**src/rtl/pll_reconfig_seq_if.sv**
```systemverilog
// Configuration, reconfig-IP and PLL signals of the reconfiguration sequencer.
// master: config source plus reconfig IP / PLL side; slave: the sequencer itself.
interface pll_reconfig_seq_if #(
  parameter int NUM_CNT = 2,
  parameter int DATA_W  = 9
);
  logic                      cfg_valid;
  logic                      cfg_ready;
  logic [NUM_CNT-1:0]        cfg_en_mask;
  logic [NUM_CNT*DATA_W-1:0] cfg_data;
  logic                      cfg_sync;
  logic                      rcfg_busy;
  logic                      rcfg_write_param;
  logic [3:0]                rcfg_counter_type;
  logic [2:0]                rcfg_counter_param;
  logic [DATA_W-1:0]         rcfg_data_in;
  logic                      rcfg_reconfig;
  logic                      pll_locked;
  logic                      pll_areset;
  logic                      done;
  logic                      error;
  logic [3:0]                state_test;

  modport master (
    output cfg_valid, cfg_en_mask, cfg_data, cfg_sync, rcfg_busy, pll_locked,
    input  cfg_ready, rcfg_write_param, rcfg_counter_type, rcfg_counter_param,
           rcfg_data_in, rcfg_reconfig, pll_areset, done, error, state_test
  );

  modport slave (
    input  cfg_valid, cfg_en_mask, cfg_data, cfg_sync, rcfg_busy, pll_locked,
    output cfg_ready, rcfg_write_param, rcfg_counter_type, rcfg_counter_param,
           rcfg_data_in, rcfg_reconfig, pll_areset, done, error, state_test
  );
endinterface

```
**src/rtl/pll_reconfig_seq.sv**
```systemverilog
// PLL reconfiguration sequencer: latches a counter config, waits for a delayed sync, writes the
// selected counters, triggers reconfig and supervises lock with bounded areset retries.
module pll_reconfig_seq #(
  parameter int NUM_CNT       = 2,
  parameter int DATA_W        = 9,
  parameter int CNT_TYPE_BASE = 4,
  parameter int CNT_PARAM     = 2,
  parameter int SYNC_DLY      = 16,
  parameter int LOCK_TIMEOUT  = 1024,
  parameter int MAX_RETRY     = 3,
  parameter int ARST_W        = 4
) (
  input  logic              clk_in,
  input  logic              rst_in,
  pll_reconfig_seq_if.slave bus
);
  localparam int TMAX0 = (LOCK_TIMEOUT > SYNC_DLY) ? LOCK_TIMEOUT : SYNC_DLY;
  localparam int TMAX  = (TMAX0 > ARST_W) ? TMAX0 : ARST_W;
  localparam int TMR_W = $clog2(TMAX + 1);
  localparam int RTY_W = (MAX_RETRY > 0) ? $clog2(MAX_RETRY + 1) : 1;
  localparam int IDX_W = (NUM_CNT > 1) ? $clog2(NUM_CNT) : 1;

  typedef enum logic [3:0] {
    IDLE = 4'd0, ARMED = 4'd1, SYNC_WAIT = 4'd2, WRITE = 4'd3, WAIT_WR = 4'd4,
    RECONF = 4'd5, WAIT_RC = 4'd6, WAIT_LOCK = 4'd7, AREST = 4'd8, DONE = 4'd9
  } state_t;

  state_t                    state, state_nx;
  logic [1:0]                sync_ff, lock_ff;
  logic                      sync_d;
  logic [TMR_W-1:0]          timer;
  logic [RTY_W-1:0]          retry;
  logic [2:0]                lock_cnt;
  logic                      error_q;
  logic [NUM_CNT-1:0]        mask_q;
  logic [NUM_CNT*DATA_W-1:0] data_q;
  logic [IDX_W-1:0]          cur_idx, first_idx, next_idx;
  logic                      has_next, sync_rise, cfg_load, cfg_ready;
  logic                      write_param, reconfig, areset, done_o;
  logic [3:0]                counter_type;
  logic [DATA_W-1:0]         data_in;

  assign sync_rise = sync_ff[1] & ~sync_d;
  assign cfg_ready = (state == IDLE) || (state == ARMED);
  assign cfg_load  = bus.cfg_valid && cfg_ready && (|bus.cfg_en_mask);

  always_ff @(posedge clk_in or negedge rst_in) begin
    if (!rst_in) begin
      sync_ff <= '0;
      lock_ff <= '0;
      sync_d  <= 1'b0;
    end else begin
      sync_ff <= {sync_ff[0], bus.cfg_sync};
      lock_ff <= {lock_ff[0], bus.pll_locked};
      sync_d  <= sync_ff[1];
    end
  end

  // Lowest set mask bit starts the sequence; the next higher set bit follows each write.
  always_comb begin
    first_idx = '0;
    next_idx  = '0;
    has_next  = 1'b0;
    for (int i = NUM_CNT - 1; i >= 0; i--) begin
      if (mask_q[i]) first_idx = IDX_W'(i);
      if (mask_q[i] && (i > int'(cur_idx))) begin
        has_next = 1'b1;
        next_idx = IDX_W'(i);
      end
    end
  end

  always_ff @(posedge clk_in or negedge rst_in) begin
    if (!rst_in) state <= IDLE;
    else         state <= state_nx;
  end

  always_comb begin
    state_nx = state;
    case (state)
      IDLE:      if (cfg_load) state_nx = ARMED;
      ARMED:     if (sync_rise) state_nx = SYNC_WAIT;
      SYNC_WAIT: if (timer == TMR_W'(SYNC_DLY - 1)) state_nx = WRITE;
      WRITE:     if (timer == TMR_W'(1)) state_nx = WAIT_WR;
      WAIT_WR:   if (!bus.rcfg_busy) state_nx = has_next ? WRITE : RECONF;
      RECONF:    if (timer == TMR_W'(1)) state_nx = WAIT_RC;
      WAIT_RC:   if (!bus.rcfg_busy) state_nx = WAIT_LOCK;
      WAIT_LOCK: begin
        if (lock_ff[1] && (lock_cnt == 3'd7))
          state_nx = DONE;
        else if (timer == TMR_W'(LOCK_TIMEOUT - 1))
          state_nx = (retry < RTY_W'(MAX_RETRY)) ? AREST : IDLE;
      end
      AREST:     if (timer == TMR_W'(ARST_W - 1)) state_nx = WAIT_LOCK;
      DONE:      state_nx = IDLE;
      default:   state_nx = IDLE;
    endcase
  end

  // Timer restarts on every state change, so each timed state starts from zero.
  always_ff @(posedge clk_in or negedge rst_in) begin
    if (!rst_in) begin
      timer    <= '0;
      retry    <= '0;
      lock_cnt <= '0;
      error_q  <= 1'b0;
      mask_q   <= '0;
      data_q   <= '0;
      cur_idx  <= '0;
    end else begin
      if (state_nx != state)         timer <= '0;
      else if (timer != TMR_W'(TMAX)) timer <= timer + TMR_W'(1);

      if ((state == WAIT_LOCK) && lock_ff[1]) lock_cnt <= lock_cnt + 3'd1;
      else                                    lock_cnt <= '0;

      if (cfg_load) begin
        mask_q  <= bus.cfg_en_mask;
        data_q  <= bus.cfg_data;
        error_q <= 1'b0;
        retry   <= '0;
      end
      if ((state == WAIT_LOCK) && (state_nx == AREST)) retry <= retry + RTY_W'(1);
      if ((state == WAIT_LOCK) && (state_nx == IDLE))  error_q <= 1'b1;
      if (state == DONE)                               retry <= '0;

      if ((state == SYNC_WAIT) && (state_nx == WRITE))    cur_idx <= first_idx;
      else if ((state == WAIT_WR) && (state_nx == WRITE)) cur_idx <= next_idx;
    end
  end

  always_comb begin
    write_param  = 1'b0;
    reconfig     = 1'b0;
    areset       = 1'b0;
    done_o       = 1'b0;
    counter_type = '0;
    data_in      = '0;
    case (state)
      WRITE:   write_param = 1'b1;
      RECONF:  reconfig    = 1'b1;
      AREST:   areset      = 1'b1;
      DONE:    done_o      = 1'b1;
      default: ;
    endcase
    if ((state == WRITE) || (state == WAIT_WR)) begin
      counter_type = 4'(CNT_TYPE_BASE) + 4'(cur_idx);
      data_in      = data_q[int'(cur_idx) * DATA_W +: DATA_W];
    end
  end

  assign bus.cfg_ready          = cfg_ready;
  assign bus.rcfg_write_param   = write_param;
  assign bus.rcfg_counter_type  = counter_type;
  assign bus.rcfg_counter_param = 3'(CNT_PARAM);
  assign bus.rcfg_data_in       = data_in;
  assign bus.rcfg_reconfig      = reconfig;
  assign bus.pll_areset         = areset;
  assign bus.done               = done_o;
  assign bus.error              = error_q;
  assign bus.state_test         = state;
endmodule
```
**src/flat_wrapper.sv**
```systemverilog
// flat-port wrapper written by rule: the top's interface ports become plain ports
module pll_reconfig_seq_flat 
#(
  parameter int NUM_CNT       = 2,
  parameter int DATA_W        = 9,
  parameter int CNT_TYPE_BASE = 4,
  parameter int CNT_PARAM     = 2,
  parameter int SYNC_DLY      = 16,
  parameter int LOCK_TIMEOUT  = 1024,
  parameter int MAX_RETRY     = 3,
  parameter int ARST_W        = 4
)
  (clk_in, rst_in, bus_cfg_valid, bus_cfg_en_mask, bus_cfg_data, bus_cfg_sync, bus_rcfg_busy, bus_pll_locked, bus_cfg_ready, bus_rcfg_write_param, bus_rcfg_counter_type, bus_rcfg_counter_param, bus_rcfg_data_in, bus_rcfg_reconfig, bus_pll_areset, bus_done, bus_error, bus_state_test);
  pll_reconfig_seq_if #(.NUM_CNT(NUM_CNT), .DATA_W(DATA_W)) bus_i ();
  input  logic clk_in;
  input  logic rst_in;
  input wire logic [$bits(bus_i.cfg_valid)-1:0] bus_cfg_valid;
  input wire logic [$bits(bus_i.cfg_en_mask)-1:0] bus_cfg_en_mask;
  input wire logic [$bits(bus_i.cfg_data)-1:0] bus_cfg_data;
  input wire logic [$bits(bus_i.cfg_sync)-1:0] bus_cfg_sync;
  input wire logic [$bits(bus_i.rcfg_busy)-1:0] bus_rcfg_busy;
  input wire logic [$bits(bus_i.pll_locked)-1:0] bus_pll_locked;
  output wire logic [$bits(bus_i.cfg_ready)-1:0] bus_cfg_ready;
  output wire logic [$bits(bus_i.rcfg_write_param)-1:0] bus_rcfg_write_param;
  output wire logic [$bits(bus_i.rcfg_counter_type)-1:0] bus_rcfg_counter_type;
  output wire logic [$bits(bus_i.rcfg_counter_param)-1:0] bus_rcfg_counter_param;
  output wire logic [$bits(bus_i.rcfg_data_in)-1:0] bus_rcfg_data_in;
  output wire logic [$bits(bus_i.rcfg_reconfig)-1:0] bus_rcfg_reconfig;
  output wire logic [$bits(bus_i.pll_areset)-1:0] bus_pll_areset;
  output wire logic [$bits(bus_i.done)-1:0] bus_done;
  output wire logic [$bits(bus_i.error)-1:0] bus_error;
  output wire logic [$bits(bus_i.state_test)-1:0] bus_state_test;
  assign bus_i.cfg_valid = bus_cfg_valid;
  assign bus_i.cfg_en_mask = bus_cfg_en_mask;
  assign bus_i.cfg_data = bus_cfg_data;
  assign bus_i.cfg_sync = bus_cfg_sync;
  assign bus_i.rcfg_busy = bus_rcfg_busy;
  assign bus_i.pll_locked = bus_pll_locked;
  assign bus_cfg_ready = bus_i.cfg_ready;
  assign bus_rcfg_write_param = bus_i.rcfg_write_param;
  assign bus_rcfg_counter_type = bus_i.rcfg_counter_type;
  assign bus_rcfg_counter_param = bus_i.rcfg_counter_param;
  assign bus_rcfg_data_in = bus_i.rcfg_data_in;
  assign bus_rcfg_reconfig = bus_i.rcfg_reconfig;
  assign bus_pll_areset = bus_i.pll_areset;
  assign bus_done = bus_i.done;
  assign bus_error = bus_i.error;
  assign bus_state_test = bus_i.state_test;
  pll_reconfig_seq #(.NUM_CNT(NUM_CNT), .DATA_W(DATA_W), .CNT_TYPE_BASE(CNT_TYPE_BASE), .CNT_PARAM(CNT_PARAM), .SYNC_DLY(SYNC_DLY), .LOCK_TIMEOUT(LOCK_TIMEOUT), .MAX_RETRY(MAX_RETRY), .ARST_W(ARST_W)) u_core (.clk_in(clk_in), .rst_in(rst_in), .bus(bus_i));
endmodule
```
**config.mk**
```make
export PLATFORM = asap7
export DESIGN_NAME = pll_reconfig_seq_flat
export DESIGN_NICKNAME = d
export VERILOG_FILES = /design/src/rtl/pll_reconfig_seq_if.sv /design/src/rtl/pll_reconfig_seq.sv /design/src/flat_wrapper.sv
export SDC_FILE = /design/constraint.sdc
export NUM_CORES = 1
export LEC_CHECK = 0
export ABC_AREA = 1
export BUFFER_PORTS_ARGS = -buffer_cell BUFx4_ASAP7_75t_R
export CORE_UTILIZATION = 48
export CORNER = BC
export DETAILED_ROUTE_END_ITERATION = 10
export GPL_TIMING_DRIVEN = 0
export PLACE_DENSITY = 0.79
export RECOVER_POWER = 100
export SETUP_SLACK_MARGIN = 30.0
export SYNTH_ARGS = -nofsm -noshare
export SYNTH_HDL_FRONTEND = slang
export SYNTH_SLANG_ARGS = --single-unit
```
**constraint.sdc**
```tcl
# times in ps, capacitances in fF
create_clock -name clk_in -period 450 [get_ports clk_in]
set_input_delay 90 -clock clk_in [delete_from_list [all_inputs] [get_ports clk_in]]
set_output_delay 90 -clock clk_in [all_outputs]
set_load 10 [all_outputs]
```
# After elaboration in Yosys (flattened, before gate mapping)
# Cells that the tools add are included.
[classes]
eq_ne = 18
magnitude_cmp = 2
n_mux = 32
shifts = 1
addsub = 4
multipliers = 1
reduce_logical = 18
bitwise = 2
[op_table]
columns = ["operator", "n"]
rows = [
  ["two-way mux 4 bit", 12],
  ["one-hot mux 4 bit (9 select lines)", 1],
  ["variable part select 18 x 32 -> 9 bit", 1],
  ["two-way mux 11 bit", 2],
  ["== test 4 x 3 -> 1 bit (second input constant)", 4],
  ["== test 4 x 2 -> 1 bit (second input constant)", 3],
  ["== test 4 bit (second input constant)", 3],
  ["adder 11 x 1 -> 11 bit (second input constant)", 1],
  ["== test 11 x 1 -> 1 bit (second input constant)", 1],
  ["== test 11 x 10 -> 1 bit (second input constant)", 1],
  ["== test 11 x 2 -> 1 bit (second input constant)", 1],
  ["== test 11 x 4 -> 1 bit (second input constant)", 1],
  ["two-way mux 1 bit", 11],
  ["!= test 11 bit (second input constant)", 1],
  ["logical AND 1 bit", 9],
  ["two-way mux 9 bit", 1],
  ["logical NOT 4 bit", 2],
  ["two-way mux 2 bit", 3],
  ["two-way mux 3 bit", 2],
  ["nonzero test 2 bit", 3],
  ["multiplier 1 x 4 -> 5 bit (second input constant)", 1],
  ["adder 3 x 1 -> 4 bit (first input constant)", 1],
  ["== test 4 x 1 -> 1 bit (second input constant)", 1],
  ["!= test 4 bit", 1],
  ["other kinds (10)", 11],
]
[word_totals]
word_cells = 89
out_inout_bits = 26
register_bits = 47

# Longest topological paths before layout
# Gate-level depths: netlist of run 1.
[depth]
ltp_word = 10
ltp_mapped = 12

# Worst setup path before layout of run 1
# No wires, ideal clock.
[synth_timing]
path_type = "reg-to-output"
startpoint = "register u_core.state[3] (netlist: u_core.bus.state_test[3])"
endpoint = "output port bus_rcfg_data_in[0]"
arrival_ps = 203.0
stages_incl_launch_ff = 8
path_buffers = 1
setup_slack_ps = 157.0
required_time_ps = 360.0
cell_sequence = "DFFASRHQNx1 > NAND2x2 > INVx3 > AND2x4 > INVx4 > NAND2x1 > BUFx2 > OA21x2"
[synth_between]
elab_chain_len = 3
[synth_lines]
columns = ["element", "line_no", "source"]
rows = [
  ["start: declaration", "pll_reconfig_seq.sv:28", "state_t state, state_nx;"],
  ["start signal: assignment", "pll_reconfig_seq.sv:75", "else state <= state_nx;"],
  ["== test 4 x 2 -> 1 bit / == test 4 x 3 -> 1 bit (equally long branches)", "pll_reconfig_seq.sv:146", "if ((state == WRITE) || (state == WAIT_WR)) begin"],
  ["logical OR 1 bit *", "pll_reconfig_seq.sv:146", ""],
  ["two-way mux 9 bit *", "pll_reconfig_seq.sv:146", ""],
  ["end: declaration", "flat_wrapper.sv:27", "output wire logic [$bits(bus_i.rcfg_data_in)-1:0] bus_rcfg_data_in;"],
]
# Every way passes the cells marked *; elsewhere a longest branch is shown, timed or not.

# Worst setup path in the final report of run 1
[layout_timing]
startpoint = "register u_core.state[3] (netlist: u_core.bus.state_test[3])"
endpoint = "output port bus_rcfg_data_in[8]"
# The elaborated chain is that of the path after synthesis.

==> impl_metrics.csv, run 1 <==
group,metric,value,unit
clock_tree,clock_sinks,47,
placement,dp_cells,478,
timing,setup_viol,0,
timing,worstMarginPinSlew,166,ps
power,clockPowerShare,10.3,%
timing,worst_slack,106,ps
worst_setup_path,cpMaxStageDelayCell,"DFFASRHQNx1",
final_layout,layout_common_cells,"NOR2x1, TIEHIx1, DFFASRHQNx1, BUFx2, NAND2x1",
clock_tree,clk_pin_slew,32,ps
logic_synthesis,syn_area,43.9,um^2
detailed_routing,drt_iter0_markers,49,
logic_synthesis,synth.distinct_cells,35,
power,seq_power_share,28.6,%
power,p_per_area,16100,nW/um^2
power,swShare,51.3,%
clock_tree,worstSkewPairLatency,42,ps
worst_setup_path,critical_path_buf_inv_count,4,
clock_tree,post_cts.repair.setup_buffers,0,
placement,port-buffer-count,46,
die,die_h,11.6,um
hold_path,hp-class,"reg2reg",
clock_tree,root_buffer,"BUFx2",
status,status,"finished clean",
die,ios,52,
worst_setup_path,max_stage_delay,64,ps
die,dieArea,134,um^2
grt,grt-ovfl-total,0,
clock_tree,h-tree-depth,2,
power,p_comb_share,61.1,%
timing,fin_setup_tns,0,ps
detailed_routing,drc,0,
power,p_int,0.410,mW
timing,rsz0062_at_grt,"no",
placement,pre_cts_ws,161,ps
detailed_routing,drt-total-wl,752,um
die,initial_utilization,48.9,%
logic_synthesis,ys_ff_latch,47,
clock_tree,ctsResizeCount,0,
power,switching_power,0.432,mW
die,die_w,11.6,um
logic_synthesis,synth.yosys.warnings,1,
placement,gp_congestion,0.536,
clock_tree,cts_tree,"done",
clock_tree,numCtsBuffers,5,
logic_synthesis,synthCells,312,
detailed_routing,first_pass_iters,3,
timing,fin_worst_skew,4.68,ps
final_layout,syn_to_final_growth,19.4,%
die,fp-row-count,35,
clock_tree,cts_hold_buf,0,
detailed_routing,vias_per_cell,5.76,
worst_setup_path,crit_chain,"NAND2x1, INVx3, AND2x4, INVx4, NAND2x1, BUFx2, OA21x2, BUFx2",
worst_setup_path,crit_fanout,10,
timing,period_share,76.4,%
clock_tree,cts_buffer_depth,2,
detailed_routing,wl_per_cell,1.55,um
logic_synthesis,seq_area_frac_synth,40.6,%
worst_setup_path,required,360,ps
grt,grt_pass1_wl,1280,um
logic_synthesis,synth_area_per_cell,0.141,um^2
flow_run,maxCapViolCount,0,
timing,hold_viol_final,0,
final_layout,layout_commonest_cell,"NOR2x1",
detailed_routing,vias,2799,
timing,slew_violations,0,
final_layout,layout.nets,441,
worst_setup_path,crit_path_end_kind,"output port",
worst_setup_path,critPathArrivalTime,254,ps
timing,relSlewSlack,48.2,%
final_layout,antennaDiodeCount,0,
logic_synthesis,synthArstFlopShare,100,%
power,total_power,0.842,mW
grt,grt_max_degree,48,
worst_setup_path,startpoint_type,"flop",
logic_synthesis,yosys_most_used_dff,"DFFASRHQNx1",
final_layout,final_util,58.4,%
grt,grt_pass1_vias,2764,
worst_setup_path,path_delay_family,"flip-flops",
detailed_routing,antenna_left,0,
timing,min_period,344,ps
power,ir_drop,0.00537,V
die,coreArea,89.8,um^2
worst_setup_path,criticalPathCategory,"reg2out",
final_layout,final_cells,486,
timing,fmax,2910,MHz
placement,place_hpwl,600,um
final_layout,drive_gt1_share,32.2,%
power,p_leak,26.0,nW
grt,grt.total_usage,7.25,%
==> final cells by class <==
type | instances | area [um^2]
inverter | 36 | 1.87
tie | 52 | 2.27
clock buffer | 7 | 0.671
multi-input combinational | 212 | 22.3
tap | 70 | 2.04
sequential | 47 | 17.8
buffer | 15 | 1.27
clock inverter | 1 | 0.0875
timing repair buffer | 46 | 4.05
fill | 473 | 37.4
==> Yosys cell counts (2+ instances only) <==
cell	n	share of area [%]
NOR2x1	65	13
DFFASRHQNx1	47	41
NAND2x1	28	5.6
INVx1	27	2.7
AO21x1	25	5.0
NOR2x2	18	6.0
NAND2x2	13	4.3
BUFx2	12	2.0
OA21x2	11	2.6
AND2x2	9	1.8
AOI21x1	7	1.9
OAI21x1	6	1.6
AND3x1	5	1.0
NOR3x1	5	1.8
XNOR2x2	4	1.5
XOR2x2	4	1.5
INVx3	3	0.50
INVx2	2	0.27
INVx4	2	0.40
NAND3x1	2	0.73
OAI22x1	2	0.66
OR4x1	2	0.46
==> metrics by stage <==
step,hold slack (ps),instance area (um^2)
after detailed placement,31.1,52.8
after floorplan,30.8,46.1
final,31.3,52.4
after global routing,32.2,52.4
after CTS,31.6,53.6
after global placement,31.0,52.8
==> power groups by stage <==
stage,sequential [mW],clock [mW],combinational [mW]
after floorplan,0.241,0,0.476
after global placement,0.246,0,0.556
after detailed placement,0.246,0,0.559
after CTS,0.242,0.0882,0.560
after global routing,0.243,0.0924,0.536
final,0.241,0.0870,0.515
==> metal layers <==
| metal | GRT usage, % | wire [um] | up-vias |
|---|---|---|---|
| M7 | 0 | 0 | - |
| M6 | 0 | 0 | 0 |
| M5 | 2.28 | 38 | 0 |
| M3 | 14.7 | 380 | 125 |
| M4 | 1.87 | 47 | 42 |
| M2 | 16.6 | 286 | 1523 |
| M1 | - | - | 1109 |
==> cells by family after synthesis <==
| family | share of synthesized area (%) |
|---|---|
| AND/OR/NAND/NOR | 35.9 |
| AO/OA/AOI/OAI | 12.3 |
| buffers and inverters | 7.67 |
| flip-flops | 40.6 |
| XOR/XNOR | 3.32 |
| other | 0.199 |
==> final timing paths <==
check                                              start                   to  slack [ps]  cells past startpoint
min in group asynchronous                         rst_in    u_core.data_q[14]          71                      1
worst min-delay path                   u_core.lock_ff[0]    u_core.lock_ff[1]          31                      1
max in group asynchronous                         rst_in      u_core.timer[7]         340                      1
worst min register to register         u_core.lock_ff[0]    u_core.lock_ff[1]          31                      1
worst max register to register           u_core.timer[1]      u_core.timer[1]         157                     10
worst max-delay path            u_core.bus.state_test[3]  bus_rcfg_data_in[8]         106                      8
==> state kept, by name, summed over array words and instances, names as in the netlist, 2 cells and up <==
| signal | count |
|---|---|
| u_core.bus.state_test | 4 |
| u_core.data_q | 18 |
| u_core.lock_cnt | 3 |
| u_core.lock_ff | 2 |
| u_core.mask_q | 2 |
| u_core.retry | 2 |
| u_core.sync_ff | 2 |
| u_core.timer | 11 |
No activity file was read; power rests on OpenSTA's default activity.
==> run 2, diff against run 1 <==
Clock period 450 ps to 350 ps, I/O delays scaled along.
==> run 2 against run 1 <==
- worst hold slack lost 3.0 ps
- critical path type unchanged
- first-iteration DRC count shrank 14%
- via count grew 0.29%
- critical path depth grew 1
- clock-buffer cell count is the same
- routed wire length grew 0.93%
- setup slack lost 73 ps
- sequential power grew 27%
- design area grew 0.31%
- total power grew 29%
==> impl_metrics.csv, run 2 (synthesis results as in run 1) <==
group,metric,value,unit
flow_run,maxCapViolCount,0,
final_layout,multi_input_comb_area,22.3,um^2
clock_tree,cts_tree,"done",
clock_tree,h-tree-depth,2,
timing,relSlewSlack,50.6,%
worst_setup_path,critPathArrivalTime,246,ps
detailed_routing,wl_per_cell,1.56,um
detailed_routing,drt-total-wl,759,um
worst_setup_path,path_delay_family,"buffers and inverters",
worst_setup_path,startpoint_type,"flop",
timing,period_share,90.4,%
worst_setup_path,cp_common_cell,"BUFx2",
timing,fin_setup_tns,0,ps
final_layout,layout_commonest_cell,"NOR2x1",
clock_tree,clock_sinks,47,
detailed_routing,antenna_left,0,
timing,rsz0062_at_grt,"no",
clock_tree,clk_pin_slew,32,ps
status,status,"finished clean",
timing,min_period,316,ps
final_layout,regArea,17.8,um^2
detailed_routing,first_pass_iters,3,
timing,fmax,3160,MHz
worst_setup_path,crit_fanout,10,
clock_tree,root_buffer,"BUFx2",
detailed_routing,vias,2807,
placement,port-buffer-count,46,
timing,slew_violations,0,
timing,holdWs,28.4,ps
grt,grt_pass1_vias,2764,
detailed_routing,wl_m4,45,um
final_layout,antennaDiodeCount,0,
clock_tree,worstSkewPairLatency,42,ps
grt,grt.total_usage,7.25,%
worst_setup_path,cpMaxStageDelayCell,"DFFASRHQNx1",
clock_tree,ctsResizeCount,0,
clock_tree,numCtsBuffers,5,
die,die_w,11.6,um
worst_setup_path,critical_path_buf_inv_count,5,
die,ios,52,
clock_tree,cts_hold_buf,0,
final_layout,drive_gt1_share,32.5,%
detailed_routing,vias_per_cell,5.75,
final_layout,fillers,471,
die,coreArea,89.8,um^2
power,ir_drop,0.00694,V
placement,place_hpwl,600,um
grt,grt_max_degree,48,
worst_setup_path,max_stage_delay,43,ps
worst_setup_path,crit_path_end_kind,"output port",
hold_path,hp-class,"in2reg",
timing,hold_viol_final,0,
clock_tree,post_cts.repair.setup_buffers,0,
placement,dp_cells,478,
detailed_routing,drc,0,
grt,grt-ovfl-total,0,
worst_setup_path,required,280,ps
final_layout,regMostFlops,"u_core.data_q",
timing,fin_worst_skew,4.42,ps
placement,gp_congestion,0.536,
detailed_routing,drt_iter0_markers,42,
worst_setup_path,crit_chain,"BUFx2, NAND2x1, INVx3, AND2x4, INVx4, NAND2x1, BUFx2, OA21x2, BUFx2",
die,dieArea,134,um^2
detailed_routing,wl_m3,386,um
final_layout,layout.nets,443,
final_layout,final_area,52.6,um^2
grt,grt_pass1_wl,1280,um
final_layout,largest_reg_flops,18,
die,fp-row-count,35,
detailed_routing,wl_m2,288,um
power,p_leak,26.2,nW
timing,setup_viol,0,
die,die_h,11.6,um
final_layout,layout_common_cells,"NOR2x1, TIEHIx1, DFFASRHQNx1, BUFx2, NAND2x1",
clock_tree,cts_buffer_depth,2,
final_layout,final_cells,488,
final_layout,syn_to_final_growth,19.8,%
power,p_per_area,20700,nW/um^2
die,initial_utilization,48.9,%
worst_setup_path,criticalPathCategory,"reg2out",
placement,placed_cell_area,52.8,um^2
timing,worstMarginPinSlew,158,ps
[run 2: worst paths after layout]
kind / start / to / slack [ps] / cells after the start
max: u_core.bus.state_test[2] / bus_rcfg_data_in[8] / 34 / 9
min: bus_cfg_sync / u_core.sync_ff[0] / 28 / 1
max reg2reg: u_core.timer[1] / u_core.timer[1] / 57 / 10
min reg2reg: u_core.lock_ff[0] / u_core.lock_ff[1] / 31 / 1
max in group asynchronous: rst_in / u_core.timer[10] / 263 / 1
min in group asynchronous: rst_in / u_core.data_q[5] / 53 / 1
[run 2: final cells by class]
cell class	count	share of cell area, %
plain buffers	15	2.41
clock buffers	7	1.28
clock inverters	1	0.166
inverters	36	3.58
multi-input cells	212	42.5
flip-flops and latches	47	33.9
well taps	70	3.88
tie cells	52	4.33
repair buffers	48	7.99
[run 2: power by group]
| part | internal [mW] | switching (mW) |
|---|---|---|
| combinational | 0.234 | 0.435 |
| sequential | 0.251 | 0.0547 |
| clock | 0.0446 | 0.0672 |
| total | 0.529 | 0.557 |
[run 2: metal layers]
layer / GRT usage (%) / vias to the layer above / share of wire [%]
M1: - / 1113 / -
M2: 16.6 / 1534 / 38
M3: 14.7 / 118 / 51
M4: 1.87 / 42 / 5.9
M5: 2.28 / 0 / 5.0
M6: 0 / 0 / 0
M7: 0 / - / 0
[run 2: metrics by stage]
step | util [%] | setup WS (ps) | power, mW
after floorplan | - | 77.0 | 0.922
after global placement | 58.8 | 80.3 | 1.03
after detailed placement | 58.8 | 80.5 | 1.04
after CTS | 59.7 | 30.6 | 1.15
after global routing | 58.5 | 26.6 | 1.13
final | 58.5 | 33.6 | 1.09
==> run 3, diff against run 2 <==
Clock period 350 ps to 340 ps, I/O delays scaled along.
==> run 3 against run 2 <==
- via count grew 1.1%
- combinational power grew 3.7%
- setup slack lost 5.9 ps
- largest cell class unchanged
- highest routed layer unchanged
==> impl_metrics.csv, run 3 (synthesis results as in run 1) <==
group,metric,value,unit
status,status,"finished clean",
timing,slew_violations,0,
power,switching_power,0.575,mW
worst_setup_path,criticalPathCategory,"reg2out",
placement,pre_cts_ws,72.5,ps
detailed_routing,drt-total-wl,760,um
detailed_routing,vias_per_cell,5.78,
grt,grt_pass1_wl,1290,um
timing,fin_worst_skew,4.49,ps
detailed_routing,antenna_left,0,
detailed_routing,drc,0,
die,ios,52,
die,dieArea,134,um^2
die,fp-row-count,35,
clock_tree,clk_pin_slew,32,ps
power,p_per_area,21300,nW/um^2
power,p_leak,26.4,nW
timing,worst_slack,27.6,ps
grt,grt-ovfl-total,0,
grt,grt.total_usage,7.29,%
die,die_h,11.6,um
final_layout,largest_reg_flops,18,
timing,min_period,312,ps
detailed_routing,wl_per_cell,1.55,um
grt,grt_max_degree,48,
clock_tree,root_buffer,"BUFx2",
worst_setup_path,critPathArrivalTime,244,ps
power,seq_power_share,28.3,%
timing,setup_viol,0,
worst_setup_path,crit_start,"u_core.bus.state_test[3]",
clock_tree,cts_hold_buf,0,
hold_path,min_from,"bus_cfg_sync",
die,die_w,11.6,um
final_layout,layout_commonest_cell,"NOR2x1",
final_layout,drive_gt1_share,33.0,%
clock_tree,worstSkewPairLatency,42,ps
clock_tree,cts_buffer_depth,2,
timing,period_share,91.9,%
detailed_routing,drt_iter0_markers,46,
worst_setup_path,reg2reg_from,"u_core.timer[1]",
power,clockPowerShare,10.2,%
timing,fin_setup_tns,0,ps
final_layout,antennaDiodeCount,0,
clock_tree,cts_tree,"done",
die,initial_utilization,48.9,%
clock_tree,clock_sinks,47,
detailed_routing,vias,2839,
power,p_comb_share,61.6,%
placement,port-buffer-count,46,
worst_setup_path,crit_path_end_kind,"output port",
clock_tree,numCtsBuffers,5,
final_layout,layout_common_cells,"NOR2x1, TIEHIx1, DFFASRHQNx1, BUFx2, NAND2x1",
final_layout,fillers,473,
placement,gp_congestion,0.536,
final_layout,multi_input_comb_area,22.3,um^2
detailed_routing,first_pass_iters,3,
worst_setup_path,required,272,ps
timing,fmax,3200,MHz
power,swShare,51.0,%
timing,rsz0062_at_grt,"no",
worst_setup_path,startpoint_type,"flop",
hold_path,hp-class,"in2reg",
final_layout,syn_to_final_growth,20.4,%
clock_tree,h-tree-depth,2,
grt,grt_pass1_vias,2786,
flow_run,maxCapViolCount,0,
final_layout,regArea,17.8,um^2
final_layout,layout.nets,446,
timing,relSlewSlack,49.3,%
power,total_power,1.13,mW
worst_setup_path,crit_fanout,10,
timing,worstMarginPinSlew,162,ps
placement,place_hpwl,600,um
power,ir_drop,0.00711,V
power,p_int,0.552,mW
timing,hold_viol_final,0,
final_layout,regMostFlops,"u_core.data_q",
die,coreArea,89.8,um^2
==> run 3: cell count changes in the layout (fill, tap and decap cells not counted) <==
cell,change
NAND2x1,-1
NAND2x2,+1
NOR2x1,+1
BUFx3,+3
NOR2x2,-1
==> run 3: area by class of cell <==
cell class                 instances  area share (%)
clock inverter                     1           0.166
tie                               52            4.30
tap                               70            3.86
buffer                            15            2.40
multi-input combinational        212            42.3
clock buffer                       7            1.27
timing repair buffer              51            8.44
inverter                          36            3.56
sequential                        47            33.7
==> run 3: timing repair <==
action / CTS / global route
resized for setup: 0 / 0
setup buffers: 2 / 3
endpoints found under the hold margin: 0 / 0
pin swaps: 0 / 1
setup endpoints to repair: 9 / 9
==> run 3: metal layers <==
metal	wire [um]	GRT usage, %
M2	287	16.6
M3	386	14.9
M4	46	1.87
M6	0	0
M7	0	0
M5	38	2.28
==> run 3: path summary, 6_finish.rpt <==
| check | slack [ps] | end | cells past startpoint |
|---|---|---|---|
| worst max-delay path | 28 | bus_rcfg_data_in[8] | 8 |
| worst min-delay path | 26 | u_core.sync_ff[0] | 1 |
| worst max register to register | 47 | u_core.timer[1] | 10 |
| worst min register to register | 31 | u_core.lock_ff[1] | 1 |
| max in group asynchronous | 253 | u_core.timer[7] | 1 |
| min in group asynchronous | 50 | u_core.data_q[14] | 1 |
==> run 3: power by group through the flow <==
stage / clock [mW] / combinational [mW] / sequential [mW]
after floorplan: 0 / 0.630 / 0.318
after global placement: 0 / 0.736 / 0.325
after detailed placement: 0 / 0.740 / 0.326
after CTS: 0.117 / 0.746 / 0.319
after global routing: 0.122 / 0.723 / 0.322
final: 0.115 / 0.694 / 0.318
==> run 3: critical path, stage by stage, from the launching register on <==
cell and delay [ps]:
DFFASRHQNx1 53, BUFx2 25, NAND2x1 22, NOR2x1 17, INVx1 10, NAND2x1 9
BUFx2 23, OA21x2 17, BUFx2 25
==> run 3: through the flow <==
step | hold slack, ps | instance area [um^2] | utilization (%) | instances
global route | 23.5 | 52.8 | 58.8 | 491
floorplan | 30.8 | 46.1 | - | 362
CTS | 25.7 | 53.8 | 59.9 | 488
detailed placement | 31.1 | 52.8 | 58.8 | 478
finish | 26.3 | 52.8 | 58.8 | 491
global placement | 31.0 | 52.8 | 58.8 | 478
